$ cat src/rtl/axi4_stream_rx.sv
// AXI4-Stream 32-bit sink: TDEST/TID filter, frame-length checking FSM and a
// first-word-fall-through FIFO feeding the downstream fabric consumer.
module axi4_stream_rx #(
  parameter int          FRAME_LEN  = 10,
  parameter int          FIFO_DEPTH = 16,
  parameter int          ADDR_W     = 4,
  parameter logic [1:0]  DEST_MATCH = 2'd0,
  parameter logic [7:0]  ID_MATCH   = 8'd0
) (
  input  logic        ACLK,
  input  logic        RST,
  input  logic        TVALID,
  output logic        TREADY,
  input  logic [31:0] TDATA,
  input  logic        TLAST,
  input  logic [3:0]  TKEEP,
  input  logic [1:0]  TDEST,
  input  logic [7:0]  TID,
  output logic [31:0] DOUT,
  output logic        DOUT_LAST,
  output logic        DOUT_VALID,
  input  logic        DOUT_READY,
  input  logic        CLR_ERR,
  output logic [15:0] FRAME_CNT,
  output logic        ERR_EARLY,
  output logic        ERR_LATE,
  output logic        ERR_KEEP,
  output logic        BUSY
);

  localparam int              BEAT_W    = (FRAME_LEN > 2) ? $clog2(FRAME_LEN) : 1;
  localparam logic [BEAT_W-1:0] LAST_BEAT = BEAT_W'(FRAME_LEN - 1);
  localparam logic [ADDR_W:0] FULL_CNT  = (ADDR_W + 1)'(FIFO_DEPTH);

  localparam logic [1:0] ST_IDLE  = 2'd0;
  localparam logic [1:0] ST_FRAME = 2'd1;
  localparam logic [1:0] ST_DRAIN = 2'd2;

  logic [1:0]        state_q, state_d;
  logic [BEAT_W-1:0] beat_q, beat_d;
  logic [ADDR_W-1:0] wr_ptr_q, wr_ptr_d;
  logic [ADDR_W-1:0] rd_ptr_q, rd_ptr_d;
  logic [ADDR_W:0]   count_q, count_d;
  logic [15:0]       frame_cnt_q, frame_cnt_d;
  logic              err_early_q, err_early_d;
  logic              err_late_q, err_late_d;
  logic              err_keep_q, err_keep_d;
  logic [32:0]       mem_q [FIFO_DEPTH];

  logic push_s, pop_s, match_s, not_empty_s;
  logic set_early_s, set_late_s, set_keep_s, good_s;
  logic [32:0] head_s;

  // TREADY comes from the registered count only, so TVALID never loops back into it.
  assign TREADY      = !RST && (count_q != FULL_CNT);
  assign not_empty_s = (count_q != {(ADDR_W + 1){1'b0}});
  assign match_s     = (TDEST == DEST_MATCH) && (TID == ID_MATCH);
  assign push_s      = TVALID && TREADY && match_s;
  assign pop_s       = DOUT_READY && not_empty_s;
  assign head_s      = mem_q[rd_ptr_q];

  assign DOUT       = not_empty_s ? head_s[31:0] : 32'h0000_0000;
  assign DOUT_LAST  = not_empty_s ? head_s[32] : 1'b0;
  assign DOUT_VALID = not_empty_s;
  assign FRAME_CNT  = frame_cnt_q;
  assign ERR_EARLY  = err_early_q;
  assign ERR_LATE   = err_late_q;
  assign ERR_KEEP   = err_keep_q;
  assign BUSY       = (state_q != ST_IDLE);

  // Framing FSM: tracks beat position of matching beats and flags length errors.
  always_comb begin
    state_d     = state_q;
    beat_d      = beat_q;
    set_early_s = 1'b0;
    set_late_s  = 1'b0;
    good_s      = 1'b0;
    if (push_s) begin
      case (state_q)
        ST_IDLE: begin
          if (TLAST) begin
            set_early_s = 1'b1;
          end else begin
            beat_d  = BEAT_W'(1'b1);
            state_d = ST_FRAME;
          end
        end
        ST_FRAME: begin
          if (TLAST) begin
            if (beat_q == LAST_BEAT) begin
              good_s = 1'b1;
            end else begin
              set_early_s = 1'b1;
            end
            beat_d  = {BEAT_W{1'b0}};
            state_d = ST_IDLE;
          end else if (beat_q == LAST_BEAT) begin
            set_late_s = 1'b1;
            state_d    = ST_DRAIN;
          end else begin
            beat_d = beat_q + BEAT_W'(1'b1);
          end
        end
        ST_DRAIN: begin
          if (TLAST) begin
            beat_d  = {BEAT_W{1'b0}};
            state_d = ST_IDLE;
          end else begin
            state_d = ST_DRAIN;
          end
        end
        default: begin
          beat_d  = {BEAT_W{1'b0}};
          state_d = ST_IDLE;
        end
      endcase
    end else begin
      state_d = state_q;
    end
  end

  // FIFO pointers/occupancy, good-frame counter and sticky error flags (set wins over clear).
  always_comb begin
    set_keep_s  = push_s && (TKEEP != 4'hF) && (TKEEP != 4'h0);
    wr_ptr_d    = push_s ? (wr_ptr_q + ADDR_W'(1'b1)) : wr_ptr_q;
    rd_ptr_d    = pop_s ? (rd_ptr_q + ADDR_W'(1'b1)) : rd_ptr_q;
    case ({push_s, pop_s})
      2'b10:   count_d = count_q + (ADDR_W + 1)'(1'b1);
      2'b01:   count_d = count_q - (ADDR_W + 1)'(1'b1);
      default: count_d = count_q;
    endcase
    frame_cnt_d = good_s ? (frame_cnt_q + 16'd1) : frame_cnt_q;
    err_early_d = set_early_s || (err_early_q && !CLR_ERR);
    err_late_d  = set_late_s || (err_late_q && !CLR_ERR);
    err_keep_d  = set_keep_s || (err_keep_q && !CLR_ERR);
  end

  // Control and status registers with synchronous reset.
  always_ff @(posedge ACLK) begin
    if (RST) begin
      state_q     <= ST_IDLE;
      beat_q      <= {BEAT_W{1'b0}};
      wr_ptr_q    <= {ADDR_W{1'b0}};
      rd_ptr_q    <= {ADDR_W{1'b0}};
      count_q     <= {(ADDR_W + 1){1'b0}};
      frame_cnt_q <= 16'd0;
      err_early_q <= 1'b0;
      err_late_q  <= 1'b0;
      err_keep_q  <= 1'b0;
    end else begin
      state_q     <= state_d;
      beat_q      <= beat_d;
      wr_ptr_q    <= wr_ptr_d;
      rd_ptr_q    <= rd_ptr_d;
      count_q     <= count_d;
      frame_cnt_q <= frame_cnt_d;
      err_early_q <= err_early_d;
      err_late_q  <= err_late_d;
      err_keep_q  <= err_keep_d;
    end
  end

  // FIFO storage; contents are don't-care while the occupancy count says empty.
  always_ff @(posedge ACLK) begin
    if (push_s) begin
      mem_q[wr_ptr_q] <= {TLAST, TDATA};
    end else begin
      mem_q[wr_ptr_q] <= mem_q[wr_ptr_q];
    end
  end

endmodule

$ cat config.mk
export PLATFORM = asap7
export DESIGN_NAME = axi4_stream_rx
export DESIGN_NICKNAME = d
export VERILOG_FILES = /design/src/rtl/axi4_stream_rx.sv
export SDC_FILE = /design/constraint.sdc
export NUM_CORES = 1
export LEC_CHECK = 0
export BUFFER_PORTS_ARGS = -buffer_cell BUFx2_ASAP7_75t_R
export CAP_MARGIN = 10
export CELL_PAD_IN_SITES_DETAIL_PLACEMENT = 1
export CELL_PAD_IN_SITES_GLOBAL_PLACEMENT = 2
export CORE_MARGIN = 1
export CORE_UTILIZATION = 41
export CORNER = WC
export CTS_CLUSTER_DIAMETER = 10
export DETAILED_ROUTE_END_ITERATION = 6
export GPL_ROUTABILITY_DRIVEN = 0
export GPL_TIMING_DRIVEN = 0
export HOLD_SLACK_MARGIN = 10.0
export PLACE_DENSITY = 0.92
export SLEW_MARGIN = 20
export SYNTH_ARGS = -nofsm -noshare
export SYNTH_HDL_FRONTEND = slang
export SYNTH_SLANG_ARGS = --single-unit
$ cat constraint.sdc
# times in ps, capacitances in fF
create_clock -name ACLK -period 828 [get_ports ACLK]
set_input_delay 41.4 -clock ACLK [delete_from_list [all_inputs] [get_ports ACLK]]
set_output_delay 41.4 -clock ACLK [all_outputs]
set_load 5 [all_outputs]
==> flow_summary.toml, run 1 <==
[logic_synthesis]
yosys_warnings = 1
ys_ff_latch = 570
ys_async_sr_fraction = 0
syn_nets = 3232
synth_cells = 3178
yosys.area.top_type = "DFFHQNx1"
synth_flop_cell = "DFFHQNx1"
netlist_area_um2 = 398
synth.area.top_cells = "DFFHQNx1 (42%), NAND2x1 (18%), OA21x2 (15%)"
synth.avg_cell_area_um2 = 0.125
synth.distinct_cells = 31
yosysTopAreaCellShare = 0.417
synth-seq-area-share = 0.417
synth_common_cells = "NAND2x1 (806), DFFHQNx1 (570), OA21x2 (567)"
synth.most_common_cell = "NAND2x1"

[power_and_ir_drop]
p_sw_frac = 0.315
ir_drop_mv = 1.47
total_power_mw = 1.66
clock_power_share = 0.298
p_comb_frac = 0.308
powerDensity_nw_per_um2 = 3810
power_leakage_nw = 6050
p_switching_mw = 0.523
seqPwrFrac = 0.394
p_int_mw = 1.13

[detailed_routing]
totalWireLength_mm = 11.8
drtPass1Iterations = 4
final_antenna_net_count = 0
wl_per_cell_um = 3.16
routed_via_density = 8.03
vias = 30000
drt_iter0_drc = 499
drc = 0

[sta]
period_share = 0.934
timing.hold.ws_ps = 16.1
skew_ps = 14.4
slew_headroom = 0.515
rsz0062_at_grt = "false"
fin_crit_ps = 773
final.setup.tns_ps = 0
drv_slew = 0
setup_viol = 0
worst_pin_slew_ps = 155
timing.final.hold_violations = 0
max_freq_ghz = 1.29

[job]
drv_cap = 0

[critical_path]
crit_path_end = "DOUT[0]"
worstPathMaxFanout = 10
r2r_slack_ps = 166
critPathLaunchType = "flop"
cp.arrival_ps = 732
end_kind = "output port"
r2r_start = "count_q[0]$_SDFFE_PP0P_"
r2r_cells = 13
required_ps = 787
path_class = "flop to output port"
r2r-end = "count_q[3]$_SDFFE_PP0P_"

[clocking]
cts.sinks = 570
clock_path_buffers = 3
cts_root_buf = "BUFx8"
cts_tree = "built"
htreeDepth = 2
path_clk_slew_ps = 25
insertion_delay_ps = 136
cts-resized-gates = 0
cts_made_buffers = 35

[grt]
grt.total_usage = 0.125
grt_overflow = 0
grt_pass1_vias = 26700
grt_pass1_wl_mm = 16.7
grt_max_degree = 23

[floorplanning]
die_y_um = 33.2
die_w_um = 33.2
initial_core_util = 0.412
io_pins = 107
core_um2 = 966
die_area_um2 = 1100
rows = 115

[placed_design]
dp_hpwl_mm = 8.22
io_buffers = 106

[outcome]
outcome = "finished, final reports clean"

[finish]
diodes = 0
fillers = 6239
area_delta_synth_final_pct = 9.50
drive_gt1_frac = 0.413
num-nets-final = 3479

[worst_hold_path]
hp-class = "primary input to flop"
## state kept, by name, indices dropped and copies added (netlist names), named ones only
name       flops
rd_ptr_q       4
ERR_KEEP       1
mem_q        528
ERR_LATE       1
count_q        5
state_q        2
beat_q         4
FRAME_CNT     16
ERR_EARLY      1
wr_ptr_q       4
## per-stage QoR
stage	instances	worst slack [ps]	area [um2]	util
detailed placement	3572	135	414	0.429
finish	3737	54.8	436	0.451
CTS	3732	57.9	436	0.451
global placement	3572	141	414	0.429
global route	3737	32.7	436	0.451
floorplan	3178	215	398	-
## layout make-up
cell class,instances,area [um2],share of cell area
timing repair buffer,210,15.3,0.0351
sequential,570,166,0.381
multi-input combinational,2017,195,0.448
clock inverter,5,0.802,0.00184
clock buffer,56,13.3,0.0305
inverter,313,13.7,0.0314
tap,288,8.40,0.0193
buffer,278,22.8,0.0523
## worst min path at each step
stage,depth (start not counted),from,slack [ps],endpoint
2_1_floorplan,1,TDATA[26],59,mem_q[2][26]$_DFFE_PP_
3_3_place_gp,3,CLR_ERR,90,ERR_EARLY$_SDFF_PP0_
3_5_place_dp,3,CLR_ERR,91,ERR_KEEP$_SDFF_PP0_
4_1_cts,4,TDATA[3],10,mem_q[1][3]$_DFFE_PP_
5_1_grt,4,TDATA[20],11,mem_q[13][20]$_DFFE_PP_
6_report,4,TDATA[2],16,mem_q[13][2]$_DFFE_PP_
## what timing repair did
action,4_1_cts,5_1_grt
hold endpoints to repair,308,22
hold buffers,99,5
setup buffers,0,0
endpoints found under the setup margin,0,0
## metal layers
layer	vias to the layer above	track usage	routed length, um
M6	0	0.000670	7
M2	17100	0.297	4650
M3	1744	0.268	5850
M4	173	0.0257	1110
M1	11000	-	-
M5	2	0.0151	182
M7	-	0	0
## cells in the final DEF (no fill, tap or decap), types with 2 or more instances in the layout
cell,Yosys,routed
NOR3x1,3,3
INVx1,313,313
AND2x2,17,17
AO21x1,11,11
FAx1,2,2
OR5x1,12,12
OR4x1,28,28
BUFx10,0,3
AND3x1,83,83
AND5x1,6,6
AOI21x1,2,2
OR3x1,152,152
NOR2x1,14,14
INVx6,0,3
BUFx8,0,5
OA21x2,567,567
BUFx16f,0,32
BUFx3,45,45
BUFx6f,21,21
BUFx2,207,424
NAND2x1,806,806
DFFHQNx1,570,570
OA211x2,271,271
BUFx4f,4,13
XNOR2x2,5,5
OAI21x1,14,14
AND4x1,6,6
OR2x2,12,12
## worst max-delay path, cell delays in order, from the launching register on
cell and delay (ps):
DFFHQNx1 128, INVx1 66, BUFx2 79, BUFx2 68, OA211x2 72, OR3x1 53, AND3x1 29, OA21x2 43
BUFx2 46
## power by group through the flow
stage | clock network, mW | logic (mW) | registers, mW
detailed placement | 0 | 0.501 | 0.675
global route | 0.513 | 0.526 | 0.654
finish | 0.495 | 0.511 | 0.654
global placement | 0 | 0.500 | 0.675
CTS | 0.495 | 0.508 | 0.655
floorplan | 0 | 0.369 | 0.674
## cells by family (layout without fill, tap and decap cells)
group,count (synthesis),after routing,synth area share
compound gates,870,870,0.234
xor+xnor,6,6,0.00242
fa+ha+maj,2,2,0.00103
buf+inv,591,862,0.0917
flops,570,570,0.417
simple gates,1139,1139,0.253
Note: power is estimated with default switching activity, not from simulation.
==> run 2, diff against run 1 <==
BUFFER_PORTS_ARGS = -buffer_cell BUFx4_ASAP7_75t_R   (was -buffer_cell BUFx2_ASAP7_75t_R)
CORE_UTILIZATION = 45   (was 41)
PLACE_DENSITY = 0.95   (was 0.92)
clock period = 940 ps   (was 828 ps; I/O delays follow)
==> run 2 against run 1 <==
First-iteration DRC count rose by 10%. Combinational power fell by 8.6%. Worst setup slack gained 57 ps. Clock power is 8.7% lower. Cell area is 0.28% higher. Sequential share of layout area decreased by 0.11 points. Clock-buffer cell count decreased by 2. Wire length increased by 1.9%. Sequential cell count stayed put. Critical path depth stayed put.
==> flow_summary.toml, run 2 (synthesized netlist as in run 1, its figures left out) <==
[finish]
area_delta_synth_final_pct = 9.80
layout_common_cells = "NAND2x1 (806), DFFHQNx1 (570), OA21x2 (567)"
largest-register = "mem_q"
drive_gt1_frac = 0.408
mostFrequentLayoutCell = "NAND2x1"
final_cell_area_um2 = 437
postLayoutCoreUtil = 0.500
num-nets-final = 3446
largest_register_ffs = 528
diodes = 0
post_layout_nonfiller_instances = 3690

[sta]
rsz0062_at_grt = "false"
period_share = 0.882
final.setup.tns_ps = 0
drv_slew = 0
timing.hold.ws_ps = 20.9
final.setup.worst_slack_ps = 111
max_freq_ghz = 1.21
slew_headroom = 0.511
skew_ps = 11.0
timing.final.hold_violations = 0
setup_viol = 0
worst_pin_slew_ps = 157
fin_crit_ps = 829

[clocking]
htreeDepth = 2
clock_path_buffers = 3
cts_tree = "built"
insertion_delay_ps = 131
cts_made_buffers = 35
cts_root_buf = "BUFx8"
cts.sinks = 570
cts_setup_buffers = 0
path_clk_slew_ps = 23

[detailed_routing]
drc = 0
wl_m4_mm = 1.30
drtPass1Iterations = 5
routed_via_density = 8.29
vias = 30600
drt-m2-wl_mm = 4.45
dr_wl_m3_mm = 6.02
wl_per_cell_um = 3.26
final_antenna_net_count = 0
drt_iter0_drc = 549
totalWireLength_mm = 12.0

[power_and_ir_drop]
power_leakage_nw = 6130
clock_power_share = 0.302
powerDensity_nw_per_um2 = 3420
p_sw_frac = 0.308
ir_drop_mv = 1.40
total_power_mw = 1.50
p_comb_frac = 0.312
seqPwrFrac = 0.386
p_switching_mw = 0.460
p_int_mw = 1.03

[critical_path]
path_class = "flop to output port"
cp.arrival_ps = 782
critPathLaunchType = "flop"
end_kind = "output port"
worstPathMaxFanout = 10
required_ps = 893

[floorplanning]
rows = 109
die_y_um = 31.7
die_area_um2 = 1010
initial_core_util = 0.456
core_um2 = 874
die_w_um = 31.7
io_pins = 107

[placed_design]
dp_hpwl_mm = 8.52
dpl_cell_area_um2 = 417
io_buffers = 106
dpl.cell_count = 3557
pre_cts_ws_ps = 232

[grt]
grt.total_usage = 0.140
grt_pass1_vias = 28200
grt_overflow = 0
grt_max_degree = 24
grt_pass1_wl_mm = 17.2

[worst_hold_path]
hp-class = "primary input to flop"

[outcome]
outcome = "finished, final reports clean"

[job]
drv_cap = 0
==> run 2: changes by cell type in the layout (fill, tap and decap cells not counted) <==
cell,before,now
INVx3,1,3
BUFx4f,13,10
CKINVDCx11,0,1
CKINVDCx14,0,1
INVx6,3,0
BUFx2,424,284
CKINVDCx12,1,0
BUFx24,0,2
BUFx4,0,106
INVx5,0,3
==> run 2: what timing repair did <==
item | in CTS | in global routing
gates resized for setup | 0 | 0
setup endpoints to repair | 0 | 0
endpoints found under the hold margin | 200 | 0
hold buffers | 71 | 0
==> run 2: layout make-up <==
class | instances | area [um2]
clock buffers | 54 | 13.8
well taps | 273 | 7.96
multi-input cells | 2017 | 195
flip-flops and latches | 570 | 166
plain buffers | 278 | 22.8
clock inverters | 8 | 1.31
inverters | 313 | 13.7
fillers | 5810 | 437
repair buffers | 177 | 16.0
==> run 2: per-layer routing <==
layer  part of all wire  vias to the layer above  global-route usage
M1                    -                    10900                   -
M2                 0.37                    17600               0.321
M3                 0.50                     1948               0.302
M4                 0.11                      208              0.0322
M5                0.022                        0              0.0213
M6                    0                        0                   0
M7                    0                        -                   0
==> run 2: path summary, 6_finish.rpt <==
path / from / slack, ps / to / cells after the start
min: CLR_ERR / 21 / ERR_LATE$_SDFF_PP0_ / 5
min reg2reg: mem_q[14][5]$_DFFE_PP_ / 98 / mem_q[14][5]$_DFFE_PP_ / 2
max: flop / 111 / DOUT_LAST / 8
max reg2reg: count_q[0]$_SDFFE_PP0P_ / 271 / count_q[3]$_SDFFE_PP0P_ / 13
==> run 2: power groups by stage <==
stage	sequential, mW	combinational, mW	clock (mW)
finish	0.576	0.467	0.452
global route	0.576	0.478	0.469
CTS	0.577	0.464	0.451
detailed placement	0.595	0.458	0
global placement	0.595	0.456	0
floorplan	0.594	0.326	0
==> run 2: critical path: stages (launching register included) <==
cell and delay, ps:
DFFHQNx1 139, INVx1 89, BUFx2 84, BUFx2 71
OA211x2 72, OR3x1 57, AND3x1 32, OA21x2 40
BUFx4 49
==> run 3, diff against run 2 <==
PLACE_DENSITY = not set   (was 0.95)
PLACE_DENSITY_LB_ADDON = 0.1   (was not set)
==> run 3 against run 2 <==
Worst setup slack improved by 21 ps. Die area unchanged. Total power increased by 1.0%. Register-to-register slack about the same. Sequential power about the same. Global-route usage increased by 0.46 points. Sequential share of layout area decreased by 0.087 points. First-iteration DRC count decreased by 19%. Core utilization increased by 0.12 points. Critical path type unchanged. Critical endpoint is now DOUT[24].
==> flow_summary.toml, run 3 (synthesized netlist as in run 1, its figures left out) <==
[detailed_routing]
wl_per_cell_um = 3.36
drc = 0
vias = 30200
drtPass1Iterations = 4
final_antenna_net_count = 0
totalWireLength_mm = 12.4
drt_iter0_drc = 443
routed_via_density = 8.17
dr_wl_m3_mm = 6.19
wl_m4_mm = 1.10
drt-m2-wl_mm = 4.95

[finish]
postLayoutCoreUtil = 0.501
largest-register = "mem_q"
final_cell_area_um2 = 438
largest_register_ffs = 528
diodes = 0
fillers = 5875
area_delta_synth_final_pct = 10.1
num-nets-final = 3449
layout_common_cells = "NAND2x1 (806), DFFHQNx1 (570), OA21x2 (567)"
mostFrequentLayoutCell = "NAND2x1"
drive_gt1_frac = 0.409

[critical_path]
path_class = "flop to output port"
end_kind = "output port"
worstPathMaxFanout = 10
critPathLaunchType = "flop"
required_ps = 893
cp.arrival_ps = 761

[clocking]
cts_root_buf = "BUFx8"
clock_path_buffers = 3
cts.sinks = 570
cts-resized-gates = 0
cts_made_buffers = 37
hold_buffers = 72
htreeDepth = 2
insertion_delay_ps = 134
cts_tree = "built"
cts_setup_buffers = 0
path_clk_slew_ps = 22

[grt]
grt_overflow = 0
grt_pass1_vias = 27600
grt_max_degree = 22
grt_pass1_wl_mm = 17.5
grt.total_usage = 0.145

[sta]
drv_slew = 0
slew_headroom = 0.492
setup_viol = 0
worst_pin_slew_ps = 163
timing.final.hold_violations = 0
final.setup.tns_ps = 0
max_freq_ghz = 1.24
period_share = 0.859
fin_crit_ps = 808
skew_ps = 11.9
rsz0062_at_grt = "false"
final.setup.worst_slack_ps = 132

[power_and_ir_drop]
powerDensity_nw_per_um2 = 3450
ir_drop_mv = 1.66
power_leakage_nw = 6140
total_power_mw = 1.51

[floorplanning]
core_um2 = 874
initial_core_util = 0.456
die_w_um = 31.7
io_pins = 107
rows = 109
die_y_um = 31.7
die_area_um2 = 1010

[placed_design]
dp_hpwl_mm = 8.66
io_buffers = 106
dpl_cell_area_um2 = 417
pre_cts_ws_ps = 229

[worst_hold_path]
hp-class = "primary input to flop"

[outcome]
outcome = "finished, final reports clean"

[job]
drv_cap = 0
## run 3: cell types whose count changed in the layout (fill, tap and decap cells not counted)
| cell | change |
|---|---|
| BUFx24 | -1 |
| INVx5 | -1 |
| BUFx2 | +2 |
| CKINVDCx8 | +2 |
| CKINVDCx14 | -1 |
| BUFx10 | +5 |
| INVx8 | +2 |
| CKINVDCx6p67 | +2 |
| BUFx4f | -4 |
| CKINVDCx11 | -1 |
## run 3: routing by layer
metal	global-route usage	vias to the layer above	share of wire
M1	-	10900	-
M2	0.343	17500	0.40
M3	0.310	1615	0.50
M4	0.0319	162	0.089
M5	0.0152	2	0.014
M6	0	0	0.00024
M7	0	-	0
## run 3: power by group
group | internal, mW | switching, mW
logic | 0.216 | 0.250
clock network | 0.249 | 0.216
registers | 0.571 | 0.00402
## run 3: stage by stage
step	cells	hold WS, ps
final	3695	17.8
after global routing	3695	14.2
after CTS	3695	10.7
after detailed placement	3557	97.2
after global placement	3557	97.3
after floorplan	3178	64.1
## run 3: path summary, 6_finish.rpt
check             cells after the start  slack, ps                    start                      end
setup reg to reg                     13        272  count_q[3]$_SDFFE_PP0P_  count_q[3]$_SDFFE_PP0P_
setup / recovery                      8        132                     flop                 DOUT[24]
hold reg to reg                       2         97  mem_q[11][19]$_DFFE_PP_  mem_q[11][19]$_DFFE_PP_
hold / removal                        4         18                      RST  state_q[0]$_SDFFE_PP0P_
## run 3: layout make-up
cell class                 instances  area (um2)  area share
multi-input combinational       2017         195       0.446
sequential                       570         166       0.379
buffer                           278        22.8      0.0521
timing repair buffer             178        16.1      0.0367
clock buffer                      55        14.0      0.0318
inverter                         313        13.7      0.0312
tap                              273        7.96      0.0182
clock inverter                    11        2.06     0.00469
## run 3: critical path, stage by stage, from the launching register on
cell and delay, ps:
DFFHQNx1 141, INVx1 87, BUFx2 76, BUFx2 69, OA211x2 74, OR3x1 49, AND3x1 28, OA21x2 42
BUFx4 51
